`src/rtl/wb_merge.sv`:
```
// Writeback merge: two fixed-latency ALU pipes plus a queued long-latency
// stream merged onto the two register-file write ports without collisions.
//
// Ports:
//   clk, rst              clock, synchronous active-high reset
//   src0_* / src1_*       ALU results (always accepted); src1 is younger
//   src2_* / src2_ready   long-latency results into a QDEPTH-entry FIFO
//   flush                 drop every queued src2 result
//   wen1/waddr1/wdata1    register-file write port 1 (registered)
//   wen2/waddr2/wdata2    register-file write port 2 (registered)
//   q_count               FIFO occupancy (registered)
module wb_merge #(
    parameter int GRLEN  = 32,
    parameter int QDEPTH = 4,
    parameter int CW     = 3
) (
    input  logic             clk,
    input  logic             rst,
    input  logic             src0_valid,
    input  logic [4:0]       src0_addr,
    input  logic [GRLEN-1:0] src0_data,
    input  logic             src1_valid,
    input  logic [4:0]       src1_addr,
    input  logic [GRLEN-1:0] src1_data,
    input  logic             src2_valid,
    output logic             src2_ready,
    input  logic [4:0]       src2_addr,
    input  logic [GRLEN-1:0] src2_data,
    input  logic             flush,
    output logic             wen1,
    output logic [4:0]       waddr1,
    output logic [GRLEN-1:0] wdata1,
    output logic             wen2,
    output logic [4:0]       waddr2,
    output logic [GRLEN-1:0] wdata2,
    output logic [CW-1:0]    q_count
);

    localparam int PW = $clog2(QDEPTH);

    logic [4:0]       q_addr [QDEPTH];
    logic [GRLEN-1:0] q_data [QDEPTH];
    logic [PW-1:0]    rd_ptr;
    logic [PW-1:0]    wr_ptr;
    logic [PW-1:0]    rd_ptr1;

    logic             live0;
    logic             live1;
    logic             push;
    logic [1:0]       pops;
    logic             has1;
    logic             has2;
    logic [4:0]       h0_addr;
    logic [4:0]       h1_addr;
    logic [GRLEN-1:0] h0_data;
    logic [GRLEN-1:0] h1_data;
    logic [4:0]       alu_addr;

    logic             wen1_n;
    logic [4:0]       waddr1_n;
    logic [GRLEN-1:0] wdata1_n;
    logic             wen2_n;
    logic [4:0]       waddr2_n;
    logic [GRLEN-1:0] wdata2_n;

    assign src2_ready = !rst && (q_count < CW'(QDEPTH));
    assign push = src2_valid && src2_ready && (src2_addr != 5'd0) && !flush;

    assign rd_ptr1 = rd_ptr + PW'(1);
    assign h0_addr = q_addr[rd_ptr];
    assign h0_data = q_data[rd_ptr];
    assign h1_addr = q_addr[rd_ptr1];
    assign h1_data = q_data[rd_ptr1];
    assign has1    = q_count >= CW'(1);
    assign has2    = q_count >= CW'(2);

    // src0 loses to a same-register src1 in the same cycle (src1 is younger).
    assign live0 = src0_valid && (src0_addr != 5'd0) &&
                   !(src1_valid && (src1_addr == src0_addr));
    assign live1 = src1_valid && (src1_addr != 5'd0);
    assign alu_addr = live0 ? src0_addr : src1_addr;

    always_comb begin
        pops     = 2'd0;
        wen1_n   = live0;
        waddr1_n = live0 ? src0_addr : 5'd0;
        wdata1_n = live0 ? src0_data : '0;
        wen2_n   = live1;
        waddr2_n = live1 ? src1_addr : 5'd0;
        wdata2_n = live1 ? src1_data : '0;
        if (!flush) begin
            if (!live0 && !live1) begin
                if (has2) begin
                    pops     = 2'd2;
                    // Older head is dead if head+1 targets the same register.
                    if (h0_addr != h1_addr) begin
                        wen1_n   = 1'b1;
                        waddr1_n = h0_addr;
                        wdata1_n = h0_data;
                    end
                    wen2_n   = 1'b1;
                    waddr2_n = h1_addr;
                    wdata2_n = h1_data;
                end else if (has1) begin
                    pops     = 2'd1;
                    wen1_n   = 1'b1;
                    waddr1_n = h0_addr;
                    wdata1_n = h0_data;
                end
            end else if (!(live0 && live1) && has1) begin
                pops = 2'd1;
                // A head hitting the live ALU register is stale: drop it.
                if (h0_addr != alu_addr) begin
                    if (live0) begin
                        wen2_n   = 1'b1;
                        waddr2_n = h0_addr;
                        wdata2_n = h0_data;
                    end else begin
                        wen1_n   = 1'b1;
                        waddr1_n = h0_addr;
                        wdata1_n = h0_data;
                    end
                end
            end
        end
    end

    always_ff @(posedge clk) begin
        if (push) begin
            q_addr[wr_ptr] <= src2_addr;
            q_data[wr_ptr] <= src2_data;
        end
    end

    always_ff @(posedge clk) begin
        if (rst) begin
            rd_ptr  <= '0;
            wr_ptr  <= '0;
            q_count <= '0;
            wen1    <= 1'b0;
            waddr1  <= 5'd0;
            wdata1  <= '0;
            wen2    <= 1'b0;
            waddr2  <= 5'd0;
            wdata2  <= '0;
        end else begin
            wen1   <= wen1_n;
            waddr1 <= waddr1_n;
            wdata1 <= wdata1_n;
            wen2   <= wen2_n;
            waddr2 <= waddr2_n;
            wdata2 <= wdata2_n;
            if (flush) begin
                rd_ptr  <= '0;
                wr_ptr  <= '0;
                q_count <= '0;
            end else begin
                rd_ptr  <= rd_ptr + PW'(pops);
                wr_ptr  <= wr_ptr + PW'(push);
                q_count <= q_count + CW'(push) - CW'(pops);
            end
        end
    end

endmodule
```
`config.mk`:
```
export PLATFORM = ihp-sg13g2
export DESIGN_NAME = wb_merge
export DESIGN_NICKNAME = d
export VERILOG_FILES = /design/src/rtl/wb_merge.sv
export SDC_FILE = /design/constraint.sdc
export NUM_CORES = 1
export LEC_CHECK = 0
export BUFFER_PORTS_ARGS = -buffer_cell sg13g2_buf_2
export CORE_UTILIZATION = 52
export DETAILED_ROUTE_END_ITERATION = 8
export PLACE_DENSITY = 0.89
export SETUP_SLACK_MARGIN = 0.5
export SLEW_MARGIN = 10
export SYNTH_ARGS = -nofsm -noshare
export SYNTH_HDL_FRONTEND = slang
export SYNTH_SLANG_ARGS = --single-unit
export TNS_END_PERCENT = 100
```
`constraint.sdc`:
```
create_clock -name clk -period 1.8 [get_ports clk]
set_input_delay 0.36 -clock clk [delete_from_list [all_inputs] [get_ports clk]]
set_output_delay 0.36 -clock clk [all_outputs]
set_load 0.02 [all_outputs]
```
# --- After elaboration in Yosys (flattened, before gate mapping) ---
# Memory sizes are Yosys's and may differ from the RTL's. A register that Yosys moved wholly into a read port is not among the register bits.
# Cells that the tools add are included.
totals:
  mem_bits_rw: 148
  output_inout_bits: 80
  elab_cells: 98
  mem_count: 2
  regBits: 83
  in_bits: 117
mem_list:
  columns: ["name", "words", "width", "read_ports", "rd_ports_with_merged_regs", "wr", "line_no", "rtl"]
  rows:
  - ["q_data", 4, 32, 2, 1, 1, "42", "logic [GRLEN-1:0] q_data [QDEPTH];"]
  - ["q_addr", 4, 5, 2, 1, 1, "41", "logic [4:0] q_addr [QDEPTH];"]
op_classes:
  order_cmp: 3
  add_sub_neg: 5
  muxes: 55
  n_eq_ne: 3
  n_reduce_logical: 21
op_table:
  columns: ["op", "count"]
  rows:
  - ["two-way mux 32 bit", 16]
  - ["two-way mux 5 bit", 17]
  - ["two-way mux 1 bit", 17]
  - ["nonzero test 5 bit", 3]
  - ["logical AND 1 bit", 11]
  - ["two-way mux 2 bit", 5]
  - ["!= test 5 bit", 2]
  - ["zero test 1 bit", 6]
  - ["== test 5 bit", 1]
  - ["adder 3 x 1 -> 3 bit", 1]
  - [">= comparator 3 x 1 -> 1 bit, second input constant", 1]
  - [">= comparator 3 x 2 -> 1 bit, second input constant", 1]
  - ["< comparator 3 bit, second input constant", 1]
  - ["subtractor 3 x 2 -> 3 bit", 1]
  - ["adder 2 x 1 -> 2 bit", 1]
  - ["adder 2 x 1 -> 2 bit, second input constant", 1]
  - ["adder 2 bit", 1]
  - ["OR reduction 2 bit", 1]

# --- Logic depth before layout (Yosys ltp) ---
# Gate-level depths: netlist of run 1.
logic_depth:
  word_depth: 12
  mapped_depth: 12

# --- Worst setup path after synthesis of run 1 ---
# No wires, ideal clock.
synth_timing:
  path_kind: "in2reg"
  start: "input src0_addr[4]"
  end: "register waddr1[1]"
  slack_ps: 6
  arrival_ps: 1672
  cell_stages: 11
  required_time_ps: 1678
  setup_ps: 122
  path_cell_list: "or4_1 o21ai_1 mux2_1 xor2_1 nor3_1 nand4_1 buf_4 a22oi_1 buf_8 buf_8 o21ai_1"
synth_via:
  elab_chain_len: 10
  word_cells_on_any_way: 22
  cone_classes: "eq/ne: 2; mux: 10; reduce/logical: 10"
synth_rtl:
  columns: ["item", "line_no", "rtl"]
  rows:
  - ["start, declared", "20", "input logic [4:0] src0_addr,"]
  - ["== test 5 bit", "79", "!(src1_valid && (src1_addr == src0_addr));"]
  - ["logical AND 1 bit", "79", null]
  - ["zero test 1 bit", "79", null]
  - ["logical AND 1 bit", "78", "assign live0 = src0_valid && (src0_addr != 5'd0) &&"]
  - ["two-way mux 5 bit (tied with other cells)", "81", "assign alu_addr = live0 ? src0_addr : src1_addr;"]
  - ["!= test 5 bit (tied with other cells)", "113", "if (h0_addr != alu_addr) begin"]
  - ["two-way mux 5 bit / logical AND 1 bit (equally long branches)", "113, 110", null]
  - ["two-way mux 5 bit", "110", "end else if (!(live0 && live1) && has1) begin"]
  - ["two-way mux 5 bit", "92", "if (!live0 && !live1) begin"]
  - ["two-way mux 5 bit *", "91", "if (!flush) begin"]
  - ["end signal, assigned", "148", "waddr1 <= waddr1_n;"]
  - ["end, declared", "31", "output logic [4:0] waddr1,"]
# Mark *: on every way between the ends. The rest lies on a longest branch, timed or not.
# A chain may end at the register's enable or synchronous reset.

# --- Worst setup path in the final report of run 1 ---
layout_timing:
  start: "input src0_addr[4]"
  end: "register wdata1[21]"
layout_via:
  elab_chain_len: 10
  word_cells_on_any_way: 22
  cone_classes: "eq/ne: 2; mux: 10; reduce/logical: 10"
layout_rtl:
  columns: ["item", "line_no", "rtl"]
  rows:
  - ["== test 5 bit", "79", null]
  - ["logical AND 1 bit", "79", null]
  - ["zero test 1 bit", "79", null]
  - ["logical AND 1 bit", "78", null]
  - ["two-way mux 5 bit (tied with other cells)", "81", null]
  - ["!= test 5 bit (tied with other cells)", "113", null]
  - ["two-way mux 32 bit / logical AND 1 bit (equally long branches)", "113, 110", null]
  - ["two-way mux 32 bit", "110", null]
  - ["two-way mux 32 bit", "92", null]
  - ["two-way mux 32 bit *", "91", null]
  - ["end signal, assigned", "149", "wdata1 <= wdata1_n;"]
  - ["end, declared", "32", "output logic [GRLEN-1:0] wdata1,"]
# Marked as above.

==> PnR_summary.wiki, run 1 <==
{| class="wikitable"
! Metric !! Value
|-
| Outcome || completed
|-
| Start of the worst register-to-register path || rd_ptr[0]
|-
| Global-route wire length before repair || 73600 µm
|-
| Critical path buffers and inverters || 8
|-
| Final-layout fill cell count || 1647
|-
| Detail-routed net length per standard cell || 30.1 µm
|-
| Clock skew after layout || 0.00685 ns
|-
| DIE WIDTH || 239 µm
|-
| Critical path required time || 1.97 ns
|-
| Total number of clock tree sinks || 231
|-
| IO Pins || 197
|-
| Part of the cycle the worst path needs || 0.998
|-
| Number of core rows || 53
|-
| Setup violators final || 0
|-
| Capturing element type of the critical path || flop
|-
| FMAX || 0.557 GHz
|-
| DRC || 0
|-
| H-tree lvl count || 3
|-
| Clock latency at the later pin of the worst-skew pair || 0.29 ns
|-
| Number of search-and-repair iterations in the first detailed-routing pass || 4
|-
| Fin Hold WS || 0.229 ns
|-
| Cells traversed along the worst timing path || buf_16, buf_2, xor2_1, nor4_2, buf_2, buf_1, a21o_1, a21oi_2, nor3_2, nand4_1, buf_2, a22oi_1, buf_2, buf_16, buf_16, o21ai_1
|-
| Hold Fails Final Rpt || 0
|-
| Final worst path period need || 1.80 ns
|-
| Final #Nets || 1748
|-
| Number of hold buffers added after CTS || 0
|-
| Clock-pin transition on the worst setup and hold timing paths || 0.02 ns
|-
| Number of pins with negative max-slew slack in the final report || 0
|-
| Family with the most delay on the worst path || buffers and inverters
|-
| Footprint of the flip-flops and latches || 0.0113 mm²
|-
| Number of antenna violations at the first check in global routing || 0
|-
| Placed Area || 0.0260 mm²
|-
| Gate count of the mapped netlist || 1070
|-
| Pin count of the biggest net entering global routing || 9
|-
| Cts bufs inserted || 38
|-
| Routed WL || 49100 µm
|-
| Power Density || 465 mW/mm²
|-
| Summed area of non-filler cells in the final layout || 0.0289 mm²
|-
| Netlist Area Pre-Place || 0.0217 mm²
|-
| Worst hold path stage count || 3
|-
| Number of tap instances || 0
|-
| Gr usage total || 0.110
|-
| Cell with the largest stage delay on the worst path || sg13g2_a21o_1
|-
| Vias per std cell || 5.98
|-
| Crit-path most repeated cell || sg13g2_buf_2
|-
| Final Core Density || 0.706
|-
| Drt initial violations || 711
|-
| Non-filler instance count after layout || 1633
|-
| Layout cell share with drive strength beyond 1 || 0.224
|-
| Worst setup slack after placement || -0.379 ns
|-
| Critical-path maximum fanout || 8
|-
| HP Start || src0_data[23]
|-
| Max-slew headroom || 0.814
|-
| Kind of critical path || input port to flop
|-
| Multi-input logic area || 0.00964 mm²
|-
| Sort of element at the start of the critical path || input port
|-
| Worst slew pin tran || 0.467 ns
|-
| Maximum buffer depth of the clock tree || 3
|-
| Final critical-path setup slack || 0.00409 ns
|-
| Layout overhead on the synthesized area || 32.9%
|-
| Die Height || 239 µm
|-
| Flop2flop setup slack || 0.13 ns
|-
| Setup repair after global routing missed its margin || yes
|-
| Number of global-route vias before repair || 9965
|-
| Total half-perimeter wirelength after legalization and detailed placement || 36800 µm
|-
| Root Buffer || sg13g2_buf_8
|-
| Pins over their fanout limit || 0
|-
| GP Congestion || 0.566
|-
| Register area share after synthesis || 0.521
|-
| TritonCTS clock tree || done
|-
| Most common library cell in the layout ignoring fill and taps || sg13g2_tiehi
|-
| VDD IR max || 0.00700 V
|-
| Leakage power of the design || 1000 nW
|-
| Destination of the worst register-to-register timing path || wdata1[21]
|-
| Total Die Area || 0.0573 mm²
|-
| Ys Warns || 1
|-
| Sum of overflow across all layers after global routing || 0
|-
| Initial standard-cell utilization of the core || 0.531
|-
| Top library cells by usage in the layout, fill and taps aside || sg13g2_tiehi, sg13g2_dfrbpq_1, sg13g2_buf_2, sg13g2_mux2_1, sg13g2_buf_1
|-
| Post-synthesis register bit count || 231
|-
| Antenna diode count || 0
|-
| Cell count of the worst reg-to-reg path || 11
|-
| Worst hold path class || input port to flop
|-
| Port Buf Inserts || 196
|-
| Highest cell delay on the worst timing path || 0.15 ns
|-
| Per-instance average area after synthesis || 20.3 µm²
|-
| Placed cell count || 1552
|-
| Worst Path Arrival || 1.96 ns
|-
| Antenna Nets Post-Route || 0
|-
| Endpoint, Worst Hold || wdata1[23]
|-
| Synth cell types || 32
|-
| Core area || 0.0409 mm²
|-
| Total vias in the final route || 9769
|-
| Number of max-capacitance violations reported || 0
|}
[metal layers]
layer | global-route usage | part of all wire | wire [µm]
Metal2 | 0.283 | 0.53 | 26000
Metal4 | 0.00541 | 0.043 | 2130
Metal3 | 0.166 | 0.43 | 20900
Metal5 | 0 | 0.000061 | 3
[flip-flops by register name, indices dropped and copies added, names as in the netlist, 2 cells and up]
register,count
wr_ptr,2
q_addr,20
waddr2,5
wdata1,32
waddr1,5
rd_ptr,2
wdata2,32
q_data,128
q_count,3
[worst min-delay path: cells and delay by family]
| family | cells | cell delay [ns] |
|---|---|---|
| and+or+nand+nor | 1 | 0.03 |
| buffers and inverters | 1 | 0.06 |
| AOI/OAI and AO/OA | 1 | 0.04 |
[cell families after synthesis]
family	Yosys count	synth area share
AND/OR/NAND/NOR	265	0.107
multiplexers	216	0.210
flip-flops	231	0.521
XOR/XNOR	32	0.0214
other	1	0.000334
buffers and inverters	108	0.0414
AO/OA/AOI/OAI	217	0.0987
[cells in the mapped netlist]
library cell     instances  area (µm²)
sg13g2_a21o_1            2        25.4
sg13g2_a21oi_1          67         608
sg13g2_a21oi_2           2        29.0
sg13g2_a221oi_1         14         203
sg13g2_a22oi_1          45         488
sg13g2_and2_1            2        18.1
sg13g2_and3_1            4        50.8
sg13g2_and4_1            1        14.5
sg13g2_buf_1            61         443
sg13g2_buf_2            30         272
sg13g2_buf_4             2        29.0
sg13g2_buf_8             4        94.3
sg13g2_dfrbpq_1        231       11300
sg13g2_inv_1            11        59.9
sg13g2_mux2_1          184        3340
sg13g2_mux4_1           32        1220
sg13g2_nand2_1          78         566
sg13g2_nand2b_1         40         363
sg13g2_nand3_1          22         200
sg13g2_nand3b_1         21         267
sg13g2_nand4_1           2        21.8
sg13g2_nor2_1           39         283
sg13g2_nor2b_1          29         263
sg13g2_nor3_1           10        90.7
sg13g2_nor4_1            5        54.4
sg13g2_nor4_2            2        43.5
sg13g2_o21ai_1          87         789
sg13g2_or2_1             9        81.6
sg13g2_or4_1             1        14.5
sg13g2_tiehi             1        7.26
sg13g2_xnor2_1          20         290
sg13g2_xor2_1           12         174
[where the power goes]
group | internal, mW | switching [mW]
Combinational | 0.708 | 0.639
Clock | 2.95 | 1.54
Sequential | 7.40 | 0.183
Total | 11.1 | 2.36
[how the worst max path moves through the flow]
stage	from	end	slack [ns]	cells past startpoint
after CTS	src0_addr[4]	wdata1[19]	0.12	14
after floorplan	src0_addr[4]	waddr1[1]	0.03	11
after global placement	src0_addr[4]	wdata1[12]	-0.29	13
after global routing	src0_addr[4]	wdata1[12]	-0.08	15
after detailed placement	src0_addr[4]	wdata1[21]	-0.38	13
final	src0_addr[4]	wdata1[21]	0.004	16
[per-stage QoR]
step	TNS, ns	power, mW
2_1_floorplan	0	8.39
3_3_place_gp	-16.29	8.76
3_5_place_dp	-22.74	8.82
4_1_cts	0	13.4
5_1_grt	-2.30	13.8
6_report	0	13.4
[cell type report]
class / count / share of cell area
tie cells: 231 / 0.0581
repair buffers: 388 / 0.156
flip-flops and latches: 231 / 0.392
clock inverters: 1 / 0.000189
inverters: 11 / 0.00226
clock buffers: 41 / 0.0577
multi-input cells: 730 / 0.334
[timing repair]
action,CTS,global route
pin swaps,38,52
gates resized for setup,80,34
setup buffers,16,23
endpoints found under the setup margin,207,183
Power figures use the tool's default switching activity.
==> run 2, diff against run 1 <==
--- a/config.mk
+++ b/config.mk
@@ -5,7 +5,7 @@
 export SDC_FILE = /design/constraint.sdc
 export NUM_CORES = 1
 export LEC_CHECK = 0
-export BUFFER_PORTS_ARGS = -buffer_cell sg13g2_buf_2
+export BUFFER_PORTS_ARGS = -buffer_cell sg13g2_buf_1
 export CORE_UTILIZATION = 52
 export DETAILED_ROUTE_END_ITERATION = 8
 export PLACE_DENSITY = 0.89
==> run 2 against run 1 <==
Compared with the run above:
- the flow now finishes with violations (negative setup slack)
- critical path depth is 2 lower
- clock skew hardly changed
- global-route usage hardly changed
- combinational power hardly changed
- register-to-register slack worse by 0.06 ns
- sequential cell count stayed put
- hold slack worse by 0.0070 ns
- highest routed layer unchanged
- clock power hardly changed
==> PnR_summary.wiki, run 2 (synthesis gave the netlist of run 1 again) <==
{| class="wikitable"
! Metric !! Value
|-
| Outcome || complete, but fails checks
|-
| Violations in the final reports || negative setup slack
|-
| Number of global-route vias before repair || 10000
|-
| Worst slew pin tran || 0.445 ns
|-
| GP Congestion || 0.570
|-
| Antenna Nets Post-Route || 0
|-
| Leakage power of the design || 1000 nW
|-
| Setup violators final || 31
|-
| Clock skew after layout || 0.00671 ns
|-
| Summed area of non-filler cells in the final layout || 0.0285 mm²
|-
| Vias per std cell || 5.99
|-
| Metal3 demand-to-capacity share in global routing || 0.167
|-
| Clock-pin transition on the worst setup and hold timing paths || 0.03 ns
|-
| Final-layout setup total negative slack || -0.382 ns
|-
| Number of core rows || 53
|-
| Start of the worst register-to-register path || rd_ptr[0]
|-
| Setup repair after global routing missed its margin || yes
|-
| IO Pins || 197
|-
| Maximum buffer depth of the clock tree || 3
|-
| Clock latency at the later pin of the worst-skew pair || 0.29 ns
|-
| FMAX || 0.540 GHz
|-
| Top reg by flops || q_data
|-
| Sort of element at the start of the critical path || input port
|-
| Cell count of the worst reg-to-reg path || 12
|-
| Part of the cycle the worst path needs || 1.03
|-
| Cells traversed along the worst timing path || buf_16, or4_1, o21ai_1, buf_2, a22oi_1, buf_2, a21oi_2, nor3_2, nand4_1, buf_1, buf_8, buf_16, nand3_1, a221oi_1
|-
| Critical path required time || 1.91 ns
|-
| HP Start || src0_data[19]
|-
| DRC || 0
|-
| Kind of critical path || input port to flop
|-
| Flip-flop count of the largest register after layout || 128
|-
| Flop2flop setup slack || 0.07 ns
|-
| Number of logic stages on the critical path including buffering || 14
|-
| Power Total || 13.4 mW
|-
| Total Die Area || 0.0573 mm²
|-
| Number of tap instances || 0
|-
| Core area || 0.0409 mm²
|-
| Most common library cell in the layout ignoring fill and taps || sg13g2_buf_1
|-
| Power Density || 470 mW/mm²
|-
| Sum of overflow across all layers after global routing || 0
|-
| Drt initial violations || 614
|-
| Top library cells by usage in the layout, fill and taps aside || sg13g2_buf_1, sg13g2_tiehi, sg13g2_dfrbpq_1, sg13g2_mux2_1, sg13g2_o21ai_1
|-
| Cts bufs inserted || 38
|-
| Number of max-capacitance violations reported || 0
|-
| Family with the most delay on the worst path || compound AO/OA/AOI/OAI gates
|-
| Routed WL || 50300 µm
|-
| Gr usage total || 0.110
|-
| Die Height || 239 µm
|-
| Launch point of the worst path || src0_addr[0]
|-
| Capture point of the critical path || waddr2[3]
|-
| Capturing element type of the critical path || flop
|-
| Critical path buffers and inverters || 6
|-
| TritonCTS clock tree || done
|-
| Number of search-and-repair iterations in the first detailed-routing pass || 5
|-
| GR peak layer || Metal2
|-
| Layout overhead on the synthesized area || 31.2%
|-
| Pins over their fanout limit || 0
|-
| Total vias in the final route || 9836
|-
| Global-route track usage on Metal4 || 0.00998
|-
| Detail-routed net length per standard cell || 30.6 µm
|-
| Cell with the largest stage delay on the worst path || sg13g2_a221oi_1
|-
| Final-layout fill cell count || 1696
|-
| Hold Fails Final Rpt || 0
|-
| Initial standard-cell utilization of the core || 0.531
|-
| Global-route Metal2 utilization || 0.275
|-
| H-tree lvl count || 3
|-
| Total half-perimeter wirelength after legalization and detailed placement || 37200 µm
|-
| Port Buf Inserts || 196
|-
| Final worst path period need || 1.85 ns
|-
| Placed Area || 0.0257 mm²
|-
| Pin count of the biggest net entering global routing || 9
|-
| Antenna diode count || 0
|-
| Fin Hold WS || 0.222 ns
|-
| Worst Path Arrival || 1.97 ns
|-
| Critical-path maximum fanout || 6
|-
| Number of antenna violations at the first check in global routing || 0
|-
| Final #Nets || 1758
|-
| Total number of clock tree sinks || 231
|-
| Layout cell share with drive strength beyond 1 || 0.105
|-
| Max-slew headroom || 0.823
|-
| Worst hold path class || input port to flop
|-
| Number of pins with negative max-slew slack in the final report || 0
|-
| Leading registers by flop count || q_data: 128 flops, wdata1: 32 flops, wdata2: 32 flops
|-
| Final critical-path setup slack || -0.0528 ns
|-
| Root Buffer || sg13g2_buf_8
|-
| DIE WIDTH || 239 µm
|-
| Global-route wire length before repair || 73600 µm
|-
| Highest cell delay on the worst timing path || 0.23 ns
|-
| Destination of the worst register-to-register timing path || wdata1[16]
|-
| VDD IR max || 0.00762 V
|-
| Worst setup slack after placement || -0.260 ns
|}
[run 2: cell count changes in the layout (fill, tap and decap cells not counted), sizes merged]
cell  previous run  this run
buf            429       439
[run 2: worst min path at each step]
stage / end / cells past startpoint
global placement: q_data[1][3] / 1
CTS: wdata1[19] / 3
global route: wdata1[19] / 3
detailed placement: q_data[1][16] / 1
finish: wdata1[19] / 3
floorplan: q_data[1][23] / 1
[run 2: per-stage QoR]
step	std cells	utilization
floorplan	1300	-
global placement	1569	0.629
detailed placement	1569	0.629
CTS	1634	0.689
global route	1643	0.697
finish	1643	0.697
[run 2: tightest hold or removal path, delay by kind of cell]
family | cells | cell delay (ns)
AOI/OAI and AO/OA | 1 | 0.03
and+or+nand+nor | 1 | 0.03
buffers and inverters | 1 | 0.05
[run 2: layout make-up]
class,instances,area (µm²),area share
sequential,231,11300,0.397
inverter,11,61.7,0.00217
multi-input combinational,730,9640,0.338
clock inverter,1,5.44,0.000191
clock buffer,41,1660,0.0584
tie,231,1680,0.0588
timing repair buffer,398,4120,0.145
[run 2: metal layers]
| layer | wire length, µm | share of wire | vias up |
|---|---|---|---|
| Metal1 | - | - | 4978 |
| Metal3 | 21200 | 0.42 | 381 |
| Metal4 | 3000 | 0.060 | 8 |
| Metal5 | 51 | 0.0010 | - |
| Metal2 | 26100 | 0.52 | 4469 |
[run 2: what timing repair did]
action,4_1_cts,5_1_grt
setup endpoints to repair,207,197
pin swaps,35,20
gates resized for setup,81,35
setup buffers,23,9
hold buffers,0,0
[run 2: where the power goes]
| part | total, mW | switching [mW] | internal [mW] |
|---|---|---|---|
| sequential | 7.58 | 0.177 | 7.40 |
| clock | 4.47 | 1.52 | 2.95 |
| combinational | 1.34 | 0.670 | 0.674 |
| total | 13.4 | 2.37 | 11.0 |
